==> src/rtl/wb_write_arbiter.sv <==
// Purpose: merges ALU and load results into the register file's single write port,
//          buffering them in order and forwarding pending data to the read ports.
// Latency: 1 edge via bypass when the queue is empty, else 1 + entries ahead; stall when count > DEPTH-2.
//
// Optional feature macro: WB_FORWARD_EN (read-port forwarding search; tied off when undefined).
//
// Ports:
//   clk, reset                 - rising-edge clock, synchronous active-high reset
//   memValid/memAddr/memData   - load result (older in program order when both fire)
//   aluValid/aluAddr/aluData   - ALU result
//   stall                      - producers must hold off their valids this cycle
//   writeEnable/writeAddr/d    - registered register file write port
//   ra, rb                     - snooped register file read addresses
//   fwdAHit/fwdA, fwdBHit/fwdB - youngest pending write matching ra / rb
//   overflow                   - sticky: a valid arrived while stall was high
module wb_write_arbiter #(
    parameter int DATA_W = 16,
    parameter int ADDR_W = 3,
    parameter int DEPTH  = 4
) (
    input  logic              clk,
    input  logic              reset,
    input  logic              memValid,
    input  logic [ADDR_W-1:0] memAddr,
    input  logic [DATA_W-1:0] memData,
    input  logic              aluValid,
    input  logic [ADDR_W-1:0] aluAddr,
    input  logic [DATA_W-1:0] aluData,
    output logic              stall,
    output logic              writeEnable,
    output logic [ADDR_W-1:0] writeAddr,
    output logic [DATA_W-1:0] d,
    input  logic [ADDR_W-1:0] ra,
    input  logic [ADDR_W-1:0] rb,
    output logic              fwdAHit,
    output logic              fwdBHit,
    output logic [DATA_W-1:0] fwdA,
    output logic [DATA_W-1:0] fwdB,
    output logic              overflow
);

    localparam int PTR_W = $clog2(DEPTH);
    localparam int CNT_W = $clog2(DEPTH + 1);

    logic [ADDR_W-1:0] q_addr_q [DEPTH];
    logic [ADDR_W-1:0] q_addr_d [DEPTH];
    logic [DATA_W-1:0] q_data_q [DEPTH];
    logic [DATA_W-1:0] q_data_d [DEPTH];
    logic [PTR_W-1:0]  head_q, head_d;
    logic [PTR_W-1:0]  tail_q, tail_d;
    logic [CNT_W-1:0]  count_q, count_d;
    logic              we_q, we_d;
    logic [ADDR_W-1:0] waddr_q, waddr_d;
    logic [DATA_W-1:0] wdata_q, wdata_d;
    logic              overflow_q, overflow_d;

    logic              mem_acc, alu_acc;
    logic              push_mem, push_alu, pop;
    logic [PTR_W-1:0]  wr_ptr;
    logic [CNT_W-1:0]  n_enq;

    // Stall leaves room for two enqueues even if nothing drains, so full is never reached.
    assign stall = (count_q > CNT_W'(DEPTH - 2));

    always_comb begin
        mem_acc    = memValid & ~stall;
        alu_acc    = aluValid & ~stall;
        overflow_d = overflow_q | ((memValid | aluValid) & stall);

        q_addr_d = q_addr_q;
        q_data_d = q_data_q;
        head_d   = head_q;
        we_d     = 1'b0;
        waddr_d  = waddr_q;
        wdata_d  = wdata_q;
        push_mem = 1'b0;
        push_alu = 1'b0;
        pop      = 1'b0;

        if (count_q != '0) begin
            // Older entries drain first; new results join behind them.
            pop      = 1'b1;
            we_d     = 1'b1;
            waddr_d  = q_addr_q[head_q];
            wdata_d  = q_data_q[head_q];
            head_d   = head_q + PTR_W'(1);
            push_mem = mem_acc;
            push_alu = alu_acc;
        end else if (mem_acc) begin
            // Empty queue: the load bypasses, an ALU result in the same cycle waits one slot.
            we_d     = 1'b1;
            waddr_d  = memAddr;
            wdata_d  = memData;
            push_alu = alu_acc;
        end else if (alu_acc) begin
            we_d    = 1'b1;
            waddr_d = aluAddr;
            wdata_d = aluData;
        end

        // Mem is written before alu so the load keeps its program-order position.
        wr_ptr = tail_q;
        n_enq  = '0;
        if (push_mem) begin
            q_addr_d[wr_ptr] = memAddr;
            q_data_d[wr_ptr] = memData;
            wr_ptr           = wr_ptr + PTR_W'(1);
            n_enq            = n_enq + CNT_W'(1);
        end
        if (push_alu) begin
            q_addr_d[wr_ptr] = aluAddr;
            q_data_d[wr_ptr] = aluData;
            wr_ptr           = wr_ptr + PTR_W'(1);
            n_enq            = n_enq + CNT_W'(1);
        end
        tail_d  = wr_ptr;
        count_d = count_q + n_enq - CNT_W'(pop);
    end

    always_ff @(posedge clk) begin
        if (reset) begin
            for (int i = 0; i < DEPTH; i++) begin
                q_addr_q[i] <= '0;
                q_data_q[i] <= '0;
            end
            head_q     <= '0;
            tail_q     <= '0;
            count_q    <= '0;
            we_q       <= 1'b0;
            waddr_q    <= '0;
            wdata_q    <= '0;
            overflow_q <= 1'b0;
        end else begin
            q_addr_q   <= q_addr_d;
            q_data_q   <= q_data_d;
            head_q     <= head_d;
            tail_q     <= tail_d;
            count_q    <= count_d;
            we_q       <= we_d;
            waddr_q    <= waddr_d;
            wdata_q    <= wdata_d;
            overflow_q <= overflow_d;
        end
    end

    assign writeEnable = we_q;
    assign writeAddr   = waddr_q;
    assign d           = wdata_q;
    assign overflow    = overflow_q;

`ifdef WB_FORWARD_EN
    logic [PTR_W-1:0] fa_idx, fb_idx;

    // Scan oldest to youngest (output register, then head..tail-1); later
    // matches overwrite earlier ones so the youngest pending data wins.
    always_comb begin
        fwdAHit = 1'b0;
        fwdA    = '0;
        fwdBHit = 1'b0;
        fwdB    = '0;
        fa_idx  = head_q;
        fb_idx  = head_q;
        if (we_q && (waddr_q == ra)) begin
            fwdAHit = 1'b1;
            fwdA    = wdata_q;
        end
        if (we_q && (waddr_q == rb)) begin
            fwdBHit = 1'b1;
            fwdB    = wdata_q;
        end
        for (int i = 0; i < DEPTH; i++) begin
            fa_idx = head_q + PTR_W'(i);
            fb_idx = head_q + PTR_W'(i);
            if ((CNT_W'(i) < count_q) && (q_addr_q[fa_idx] == ra)) begin
                fwdAHit = 1'b1;
                fwdA    = q_data_q[fa_idx];
            end
            if ((CNT_W'(i) < count_q) && (q_addr_q[fb_idx] == rb)) begin
                fwdBHit = 1'b1;
                fwdB    = q_data_q[fb_idx];
            end
        end
    end
`else
    // Consumers handle hazards themselves; read addresses are not observed.
    logic unused_rd;
    assign unused_rd = ^{ra, rb};
    assign fwdAHit   = 1'b0;
    assign fwdBHit   = 1'b0;
    assign fwdA      = '0;
    assign fwdB      = '0;
`endif

endmodule

==> config.mk <==
export PLATFORM = ihp-sg13g2
export DESIGN_NAME = wb_write_arbiter
export DESIGN_NICKNAME = d
export VERILOG_FILES = /design/src/rtl/wb_write_arbiter.sv
export SDC_FILE = /design/constraint.sdc
export NUM_CORES = 1
export LEC_CHECK = 0
export BUFFER_PORTS_ARGS = -buffer_cell sg13g2_buf_2
export CORE_MARGIN = 22
export CORE_UTILIZATION = 59
export CTS_CLUSTER_SIZE = 7
export DETAILED_ROUTE_END_ITERATION = 10
export MAX_ROUTING_LAYER = Metal4
export PLACE_DENSITY = 0.83
export SYNTH_ARGS = -nofsm -noshare
export SYNTH_HDL_FRONTEND = slang
export SYNTH_SLANG_ARGS = --single-unit
==> constraint.sdc <==
create_clock -name clk -period 2 [get_ports clk]
set_clock_uncertainty 0.1 [all_clocks]
set_input_delay 0.4 -clock clk [delete_from_list [all_inputs] [get_ports clk]]
set_output_delay 0.4 -clock clk [all_outputs]
set_load 0.05 [all_outputs]
Word-level counts from Yosys, hierarchy flattened

Cells that the tools add are included.
W data, S select, Z words.

Logic and storage cells: 79
Register bits: 104
Output and inout port bits: 56
Bits of input ports: 48

$lt $le $gt $ge: 6
Bitwise operators: 9
$add $sub $neg: 6
Mux-type cells: 39
Reduce and logical (&&, ||, !) cells: 4

Operators with widths:

| cell                  | number |
|---|---|
| $bwmux W64            | 2 |
| $mux W64              | 2 |
| $mux W16              | 7 |
| $demux W16 S2         | 2 |
| $bmux W16 S2          | 1 |
| $bwmux W12            | 2 |
| $mux W12              | 2 |
| $mux W3               | 8 |
| $demux W3 S2          | 2 |
| $ge A3 B3 Y1 const B  | 3 |
| $not A2 Y3            | 3 |
| $mux W1               | 8 |
| $add A2 B1 Y2 const B | 3 |
| $bmux W3 S2           | 1 |
| $lt A3 B1 Y1 const B  | 2 |
| $reduce_bool A3 Y1    | 2 |
| $mux W2               | 2 |
| $add A3 B1 Y3 const B | 1 |
| $add A3 B3 Y3         | 1 |
| $and A1 B1 Y1         | 3 |
| $gt A3 B2 Y1 const B  | 1 |
| $sub A3 B1 Y3         | 1 |
| $logic_and A1 B1 Y1   | 2 |
| $or A1 B1 Y1          | 2 |
| $not A1 Y1            | 1 |

Depth between registers and ports, before layout

Gate-level depths: netlist of run 1.

Depth in word-level cells: 12
Depth in mapped cells: 10
Gate-level depth less buffers: 5

Worst setup path before layout of run 1

No wires, ideal clock.

Kind: input to register
From: input port memValid
To: register q_data_q[10] (netlist name)
Required time: 1.773 ns
Library setup time: 0.127 ns
Data arrival time: 1.357 ns
Path slack: 0.416 ns
Path buffers: 5
Cell stages on the path: 10
Cells stage by stage: buf_2 nor2b_1 nand4_1 buf_2 a221oi_1 buf_2 buf_8 buf_16 a22oi_1 a21oi_2

Word-level cells in the longest chain between the ends: 10
Elaborated cells between the ends (all ways): 14
Classes of those cells: 2 x order compare; 9 x mux; 2 x bitwise; 1 x reduce/logical

Ends and longest elaborated chain:

| element                                                                   | line | source |
|---|---|---|
| start, declared                                                           | 23   | `input logic memValid,` |
| $and A1 B1 Y1 (*)                                                         | 66   | `mem_acc = memValid & ~stall;` |
| $mux W1                                                                   | 80   | `if (count_q != '0) begin` |
| $mux W2                                                                   | 104  | `if (push_mem) begin` |
| $not A2 Y3 (implied by the code)                                          | 112  | `q_data_d[wr_ptr] = aluData;` |
| $ge A3 B3 Y1 (implied by the code) / $lt A3 B1 Y1 (equally long branches) | 112  |  |
| $logic_and A1 B1 Y1 (implied by the code)                                 | 112  |  |
| $mux W16 (implied by the code)                                            | 112  |  |
| $demux W16 S2                                                             | 112  |  |
| $bwmux W64                                                                | 112  |  |
| $mux W64 (*)                                                              | 110  | `if (push_alu) begin` |
| end signal, assigned                                                      | 135  | `q_data_q <= q_data_d;` |
| end, declared                                                             | 47   | `logic [DATA_W-1:0] q_data_q [DEPTH];` |

Mark *: on every way between the ends. The rest lies on a longest branch, timed or not.
A chain may end at the register's enable or synchronous reset.

Worst setup path after layout of run 1

From: register count_q[1]
To: register q_data_q[8] (netlist name)

Word-level cells in the longest chain between the ends: 12
Elaborated cells between the ends (all ways): 18
Classes of those cells: 3 x order compare; 9 x mux; 4 x bitwise; 2 x reduce/logical

Ends and longest elaborated chain:

| element                                                                   | line   | source |
|---|---|---|
| start, declared                                                           | 51     | `logic [CNT_W-1:0] count_q, count_d;` |
| start signal, assigned                                                    | 138    | `count_q <= count_d;` |
| $gt A3 B2 Y1                                                              | 63     | `assign stall = (count_q > CNT_W'(DEPTH - 2));` |
| $not A1 Y1                                                                | 66, 67 |  |
| $and A1 B1 Y1                                                             | 66     |  |
| $mux W1                                                                   | 80     |  |
| $mux W2                                                                   | 104    |  |
| $not A2 Y3 (implied by the code)                                          | 112    |  |
| $ge A3 B3 Y1 (implied by the code) / $lt A3 B1 Y1 (equally long branches) | 112    |  |
| $logic_and A1 B1 Y1 (implied by the code)                                 | 112    |  |
| $mux W16 (implied by the code)                                            | 112    |  |
| $demux W16 S2                                                             | 112    |  |
| $bwmux W64                                                                | 112    |  |
| $mux W64 (*)                                                              | 110    |  |

Marks and branches as above.

==> results.toml, run 1 <==
[clocking]
clkTransAtPathRegs_ns = 0.03
cts_setup_buffers = 0
ctsResizeCount = 0
cts_tree = "built"
clkSinkCount = 104
cts_inserted_buffers = 17
htree_num_levels = 4
clk_path_buf_depth = 2
ctsRootBufferMaster = "buf_8"
hold_buffers = 0
clk_latency_ns = 0.30

[sta]
finalCriticalPeriod_ns = 1.79
clock.fmax_mhz = 559
finalSetupTns_ns = 0
hold_viol = 0
tightest_slew_ns = 0.437
slew_viol_final = 0
holdWs_ns = 0.183
setup_viol = 0
finalCritPeriodShare = 0.894
rsz0062_at_grt = "false"
drv_fanout = 1
slew_headroom = 0.826

[final_layout]
diodes = 0
seqCellArea_mm2 = 0.00509
final_cell_area_mm2 = 0.0143
multi_input_area_mm2 = 0.00574
drive_above_1_share = 0.102
nets = 1057
layout.cells.non_filler = 1015
syn2layout_area_growth_pct = 18.0
final_util = 0.717
fillers = 945
layout_common_cells = "buf_1, dfrbpq_1, tiehi"
final_common_cell = "buf_1"

[power_and_ir_drop]
internal_power_w = 0.00454
p_clk_frac = 0.318
peakVddDrop_uv = 7690
seq_power_share = 0.529
switching_power_w = 0.00122
switching_share = 0.212
power_density_mw_per_mm2 = 402
power_leakage_nw = 432
combPwrFrac = 0.153

[synth]
syn_area_mm2 = 0.0121
ys_seq_area_frac = 0.420
yosysTopAreaCell = "dfrbpq_1"
synth_area_per_cell_um2 = 15.3
synth_top_cell_area_share = 0.420
synth-seq-cells = 104
synth_cell_types = 30
syn_inst = 792
ys_warn_count = 1
synth_area_leaders = "dfrbpq_1, nor3_1, mux4_1"

[run]
drv_cap = 0

[die]
die_w_um = 187
fp-row-count = 37
io_pins = 104
nWellTaps = 0
die_h_um = 187
start_util = 0.607
core_area_mm2 = 0.0200
dieArea_mm2 = 0.0351

[global_route]
globalRouteOverflowTotal = 0
gr-usage-all-layers = 0.148
grt_first_pass_wirelength_um = 43300
antenna_found_initial = 0
grt_pass1_vias = 6275
grt_max_degree = 17

[critical_path]
critPathMaxFanout = 8
start_kind = "register"
reg2reg_depth = 8
setup.worst_path.class = "reg -> reg"
crit_chain = "buf_1, xnor2_1, o21ai_1, a221oi_1, buf_2, buf_1, a22oi_1, a21oi_2"
cp_common_cell = "buf_1"
r2r_end = "q_data_q[8]"
crit_slowest_cell = "a221oi_1"
r2r-start = "count_q[1]"
worst-endpoint-required_ns = 2.08
rrSetupSlack_ns = 0.21
max_stage_delay_ns = 0.22
end_kind = "register"
worst_ep_arrival_time_ns = 1.86

[worst_hold_path]
min_from = "reset"
hold_depth = 2
hp-class = "in -> reg"
worstHoldEndpoint = "overflow"

[placement]
dp_hpwl_um = 21600
dpl_cell_area_mm2 = 0.0135
port_buffers = 63
gp_congestion = 0.691
dp_cells = 990

[run_status]
violations = "fanout limit"
run_status = "finished with violations"

[routing]
routedWlPerCell_um = 27.5
vias = 6276
via_per_inst = 6.18
ant_nets = 0
first_pass_iters = 5
route.detailed.drc = 0
drt_wl_total_um = 27900
drt_iter0_markers = 431
==> power groups by stage <==
stage	logic (W)	registers, W	clock network, W
final	0.000881	0.00305	0.00183
after floorplan	0.000599	0.00311	0
after global placement	0.000841	0.00307	0
after detailed placement	0.000852	0.00307	0
after global routing	0.000952	0.00305	0.00191
after CTS	0.000862	0.00304	0.00184
==> worst max-delay path by stage <==
stage / start / endpoint / slack, ns / cells past startpoint
floorplan: memValid / q_data_q[10] / 0.42 / 10
global placement: memValid / q_data_q[43] / 0.07 / 8
detailed placement: memValid / q_data_q[8] / 0.01 / 8
CTS: count_q[1] / q_data_q[8] / 0.22 / 8
global route: count_q[1] / q_data_q[8] / 0.02 / 8
finish: count_q[1] / q_data_q[8] / 0.21 / 8
==> critical path: cells and delay by family, from the launching register on <==
kind | cells | cell delay, ns
compound gates | 4 | 0.61
buf+inv | 3 | 0.55
flops | 1 | 0.21
xor+xnor | 1 | 0.19
==> stage by stage <==
stage / worst slack (ns) / total power (W)
2_1_floorplan: 0.416 / 0.00371
3_3_place_gp: 0.0699 / 0.00391
3_5_place_dp: 0.0135 / 0.00392
4_1_cts: 0.221 / 0.00575
5_1_grt: 0.0217 / 0.00591
6_report: 0.212 / 0.00576
==> Yosys cell counts <==
master and n:
a21oi_1 74, a21oi_2 9, a221oi_1 21, a22oi_1 60, and2_1 42, buf_1 88
buf_16 1, buf_2 21, buf_4 7, buf_8 4, dfrbpq_1 104, inv_1 41
mux2_1 20, mux4_1 19, nand2_1 11, nand2b_1 23, nand3_1 38, nand3b_1 2
nand4_1 2, nor2_1 31, nor2b_1 41, nor3_1 81, nor4_1 1, o21ai_1 39
or2_1 1, or3_1 1, tiehi 1, tielo 1, xnor2_1 4, xor2_1 4
==> registers in the layout, indices dropped and copies added (netlist names) <==
register / cells
writeEnable: 1
d: 16
count_q: 3
q_addr_q: 12
q_data_q: 64
overflow: 1
head_q: 2
tail_q: 2
writeAddr: 3
==> cell type report <==
cell class | count | share of cell area
clock buffer | 17 | 0.0523
clock inverter | 8 | 0.00304
inverter | 41 | 0.0156
multi-input combinational | 524 | 0.401
sequential | 104 | 0.355
tie | 138 | 0.0699
timing repair buffer | 183 | 0.103
==> routing by layer <==
| metal | routed length (um) | share of wire | global-route usage | up-vias |
|---|---|---|---|---|
| Metal1 | - | - | - | 3180 |
| Metal4 | 1630 | 0.058 | 0.00718 | 0 |
| Metal5 | 0 | 0 | - | - |
| Metal3 | 13200 | 0.47 | 0.178 | 312 |
| Metal2 | 13100 | 0.47 | 0.248 | 2784 |
==> cells by family (layout without fill, tap and decap cells) <==
group,Yosys count,after routing,share of synthesized area
AOI/OAI and AO/OA,203,203,0.174
DFF,104,104,0.420
and+or+nand+nor,274,274,0.200
xor gates and xnor gates,8,8,0.00956
muxes,39,39,0.0895
other,2,138,0.00120
buffers and inverters,162,249,0.107
No activity file was read; power rests on OpenSTA's default activity.
==> run 2: changes to the inputs <==
Settings changed: ABC_AREA set to 1, BUFFER_PORTS_ARGS -buffer_cell sg13g2_buf_2 to unset, CORE_UTILIZATION 59 to 64, DONT_BUFFER_PORTS set to 1, GPL_TIMING_DRIVEN set to 0.
==> results.toml, run 2 <==
[run_status]
run_status = "finished with violations"
violations = "fanout limit"

[routing]
drt_wl_total_um = 33200
via_per_inst = 6.09
vias = 7064
routedWlPerCell_um = 28.6
wl_metal3_um = 15500
ant_nets = 0
drt_iter0_markers = 650
wl_metal4_um = 3540
first_pass_iters = 5
route.detailed.drc = 0
wl_metal2_um = 14100

[critical_path]
worst-endpoint-required_ns = 2.12
reg2reg_depth = 14
r2r-start = "count_q[1]"
setup.worst_path.class = "reg -> reg"
r2r_end = "q_data_q[48]"
rrSetupSlack_ns = 0.1
end_kind = "register"
worst_ep_arrival_time_ns = 2.03
critPathMaxFanout = 8
start_kind = "register"

[die]
die_w_um = 182
nWellTaps = 0
die_h_um = 182
fp-row-count = 36
core_area_mm2 = 0.0187
io_pins = 104
dieArea_mm2 = 0.0330
start_util = 0.649

[clocking]
clkSinkCount = 104
clk_latency_ns = 0.36
clkTransAtPathRegs_ns = 0.04
clk_path_buf_depth = 2
ctsRootBufferMaster = "buf_4"
cts_inserted_buffers = 17
cts_tree = "built"
htree_num_levels = 4

[sta]
hold_viol = 0
fin_ws_ns = 0.0950
drv_fanout = 1
slew_headroom = 0.884
slew_viol_final = 0
finalSetupTns_ns = 0
rsz0062_at_grt = "false"
tightest_slew_ns = 0.292
finalCriticalPeriod_ns = 1.90
clock.fmax_mhz = 525
finalCritPeriodShare = 0.952
setup_viol = 0

[placement]
dp_cells = 1131
port_buffers = 0
gp_congestion = 0.654
dp_slack_ns = -0.172
dp_hpwl_um = 26900

[synth]
syn_area_mm2 = 0.0121
synth_comb_area_leader = "simple AND/OR/NAND/NOR gates"
synth-seq-cells = 104
synth.most_common_cell = "a21oi_1"
synth_top_cell_area_share = 0.420
ys.flop_type = "dfrbpq_1"
syn_inst = 928
yosysTopAreaCell = "dfrbpq_1"
synth_area_per_cell_um2 = 13.1
synth_xor_area_frac = 0.00239
synth_cell_types = 28
synth_mux_area_frac = 0
ys_warn_count = 1
synth_area_leaders = "dfrbpq_1, a21oi_1, nand3_1"
synth-simple-area-share = 0.281
synth-compound-area-share = 0.175
synthTopCellsByCount = "a21oi_1, nand3_1, nand2_1, nor2_1, dfrbpq_1"
ys_seq_area_frac = 0.420

[final_layout]
nets = 1202
regMostFlops = "q_data_q"
syn2layout_area_growth_pct = 16.7
layout_common_cells = "a21oi_1, buf_1, nand3_1"
diodes = 0
fillers = 890
drive_above_1_share = 0.0836
layout.cells.non_filler = 1160
largest_reg_flops = 64
final_util = 0.757
final_common_cell = "a21oi_1"

[power_and_ir_drop]
power_leakage_nw = 347
power_density_mw_per_mm2 = 390
peakVddDrop_uv = 6330
p_total_w = 0.00551

[global_route]
grt_pass1_vias = 6850
grt_max_degree = 17
gr-usage-all-layers = 0.188
antenna_found_initial = 0
globalRouteOverflowTotal = 0
grt_first_pass_wirelength_um = 49200

[run]
drv_cap = 0

[worst_hold_path]
hold_depth = 4
hp-class = "in -> reg"
worstHoldEndpoint = "q_addr_q[11]"
min_from = "memAddr[2]"
[run 2: kinds of logic (layout without fill, tap and decap cells)]
family                 count (synthesis)  after routing
AO/OA/AOI/OAI                        224            224
XOR/XNOR                               2              2
AND/OR/NAND/NOR                      413            413
flip-flops                           104            104
buffers and inverters                183            279
other                                  2            138
[run 2: layout make-up]
cell class	count	area, um^2	area share
plain buffers	105	1030	0.0726
flip-flops and latches	104	5100	0.360
clock buffers	17	392	0.0277
repair buffers	71	591	0.0418
tie cells	138	1000	0.0708
inverters	78	437	0.0309
multi-input cells	639	5550	0.393
clock inverters	8	43.5	0.00308
[run 2: power breakdown]
group          internal, W  switching, W
Sequential         0.00307      0.000182
Combinational     0.000349      0.000735
Clock             0.000618      0.000551
[run 2: repair_timing]
action,in CTS,in global routing
hold buffers,0,0
pin swaps,0,1
cloned,0,0
resized for setup,10,21
endpoints found under the setup margin,47,59
setup buffers,2,2
[run 2: through the flow]
| step | instance area, um^2 | hold WS, ns |
|---|---|---|
| after global placement | 13100 | 0.188 |
| after floorplan | 13100 | 0.176 |
| after global routing | 14100 | 0.101 |
| final | 14100 | 0.141 |
| after detailed placement | 13600 | 0.200 |
| after CTS | 14100 | 0.119 |
[run 2: metal layers]
layer | part of all wire | track usage | vias up
Metal1 | - | - | 3433
Metal2 | 0.43 | 0.318 | 3152
Metal3 | 0.47 | 0.223 | 479
Metal4 | 0.11 | 0.0108 | 0
Metal5 | 0 | - | -
[run 2: critical path, stage by stage, from the launching register on]
cell	delay [ns]
dfrbpq_2	0.21
nor3_1	0.13
buf_2	0.12
buf_2	0.14
nor2_1	0.06
nand3_1	0.04
buf_2	0.14
nand2_2	0.10
nand2_2	0.06
buf_8	0.08
buf_4	0.13
buf_8	0.10
buf_2	0.15
nand3_1	0.11
a21oi_1	0.09
[run 2: worst max-delay path by stage]
stage,startpoint,end,cells past startpoint
floorplan,count_q[0],q_addr_q[10],12
global placement,count_q[1],writeAddr[1],8
detailed placement,count_q[1],q_data_q[48],14
CTS,count_q[0],q_data_q[61],13
global route,count_q[1],q_data_q[59],14
finish,count_q[1],q_data_q[48],14
==> run 3: changes to the inputs <==
Settings changed: CORE_UTILIZATION 64 to 40, PLACE_DENSITY 0.83 to unset.
==> results.toml, run 3 (synthesis gave the netlist of run 2 again) <==
[placement]
gp_congestion = 0.653
dp_slack_ns = -0.104
dp_cells = 1131
dp_hpwl_um = 27900
port_buffers = 0
dpl_cell_area_mm2 = 0.0136

[routing]
wl_metal3_um = 15000
route.detailed.drc = 0
routedWlPerCell_um = 28.7
drt_iter0_markers = 456
vias = 6841
wl_metal2_um = 15700
wl_metal4_um = 2540
via_per_inst = 5.91
drt_wl_total_um = 33200
ant_nets = 0
first_pass_iters = 5

[die]
nWellTaps = 0
dieArea_mm2 = 0.0476
start_util = 0.410
fp-row-count = 45
core_area_mm2 = 0.0296
io_pins = 104
die_w_um = 218
die_h_um = 218

[clocking]
cts_inserted_buffers = 17
htree_num_levels = 4
clkSinkCount = 104
cts_tree = "built"
clkTransAtPathRegs_ns = 0.03
clk_latency_ns = 0.30
hold_buffers = 0
clk_path_buf_depth = 2
ctsRootBufferMaster = "buf_8"

[critical_path]
end_kind = "register"
worst_ep_arrival_time_ns = 1.94
worst-endpoint-required_ns = 2.07
start_kind = "register"
rrSetupSlack_ns = 0.12
critPathMaxFanout = 8
setup.worst_path.class = "reg -> reg"

[sta]
hold_viol = 0
tightest_slew_ns = 0.368
slew_viol_final = 0
finalCritPeriodShare = 0.939
slew_headroom = 0.853
drv_fanout = 1
finalCriticalPeriod_ns = 1.88
setup_viol = 0
clock.fmax_mhz = 532
fin_ws_ns = 0.121
rsz0062_at_grt = "false"

[final_layout]
regMostFlops = "q_data_q"
fillers = 1809
layout.cells.non_filler = 1157
final_cell_area_mm2 = 0.0145
layout_common_cells = "a21oi_1, buf_1, nand3_1"
final_util = 0.489
largest_reg_flops = 64
syn2layout_area_growth_pct = 19.3
diodes = 0
nets = 1199
final_common_cell = "a21oi_1"
drive_above_1_share = 0.0830

[worst_hold_path]
hp-class = "in -> reg"

[power_and_ir_drop]
internal_power_w = 0.00464
switching_share = 0.248
p_clk_frac = 0.301
power_leakage_nw = 1000
combPwrFrac = 0.170
peakVddDrop_uv = 13700
switching_power_w = 0.00153
power_density_mw_per_mm2 = 427
seq_power_share = 0.529

[global_route]
grt_first_pass_wirelength_um = 48600
grt_pass1_vias = 6643
globalRouteOverflowTotal = 0
gr-usage-all-layers = 0.128
antenna_found_initial = 0
grt_max_degree = 17

[run]
drv_cap = 0

[run_status]
violations = "fanout limit"
run_status = "finished with violations"
[run 3: timing repair]
action,4_1_cts,5_1_grt
setup endpoints to repair,33,48
gates cloned,0,0
pin swaps,0,1
resized for setup,7,18
setup buffers,1,1
[run 3: power by group through the flow]
stage                     logic (W)  clock network [W]  registers, W
after global placement     0.000917                  0       0.00329
final                       0.00105            0.00186       0.00326
after detailed placement    0.00101                  0       0.00329
after CTS                   0.00101            0.00189       0.00326
after global routing        0.00115            0.00197       0.00328
after floorplan            0.000697                  0       0.00326
[run 3: final cells by class]
cell class | instances | area [um^2] | share of cell area
plain buffers | 104 | 1020 | 0.0705
clock buffers | 17 | 749 | 0.0518
clock inverters | 8 | 43.5 | 0.00301
inverters | 78 | 437 | 0.0302
multi-input cells | 639 | 5550 | 0.384
flip-flops and latches | 104 | 5100 | 0.353
tie cells | 138 | 1000 | 0.0693
repair buffers | 69 | 561 | 0.0388
[run 3: metal layers]
| layer | share of wire | vias up | GRT usage |
|---|---|---|---|
| Metal1 | - | 3432 | - |
| Metal3 | 0.45 | 311 | 0.147 |
| Metal2 | 0.47 | 3098 | 0.227 |
| Metal4 | 0.076 | 0 | 0.00492 |
| Metal5 | 0 | - | - |
[run 3: worst max-delay path: stages (launching register included)]
cell      delay, ns
dfrbpq_2       0.21
nand2_2        0.06
nand2_2        0.19
nor2b_2        0.14
nand3_1        0.12
buf_4          0.11
nand2_1        0.04
nand2_2        0.08
buf_4          0.10
buf_2          0.13
buf_8          0.10
buf_2          0.13
nor3_2         0.10
nor2b_1        0.06
a21oi_1        0.06
[run 3: per-stage QoR]
stage               power [W]  hold WS (ns)  setup TNS (ns)
detailed placement    0.00430         0.197           -2.09
global route          0.00640         0.176               0
global placement      0.00420         0.192               0
CTS                   0.00617         0.176               0
finish                0.00617         0.197               0
floorplan             0.00395         0.176               0
[run 3: final timing paths]
path | endpoint | start | depth (start not counted)
worst max-delay path | q_addr_q[4] | count_q[0] | 14
worst min register to register | count_q[2] | count_q[2] | 2
worst min-delay path | q_addr_q[9] | memAddr[0] | 4
worst max register to register | q_addr_q[4] | count_q[0] | 14
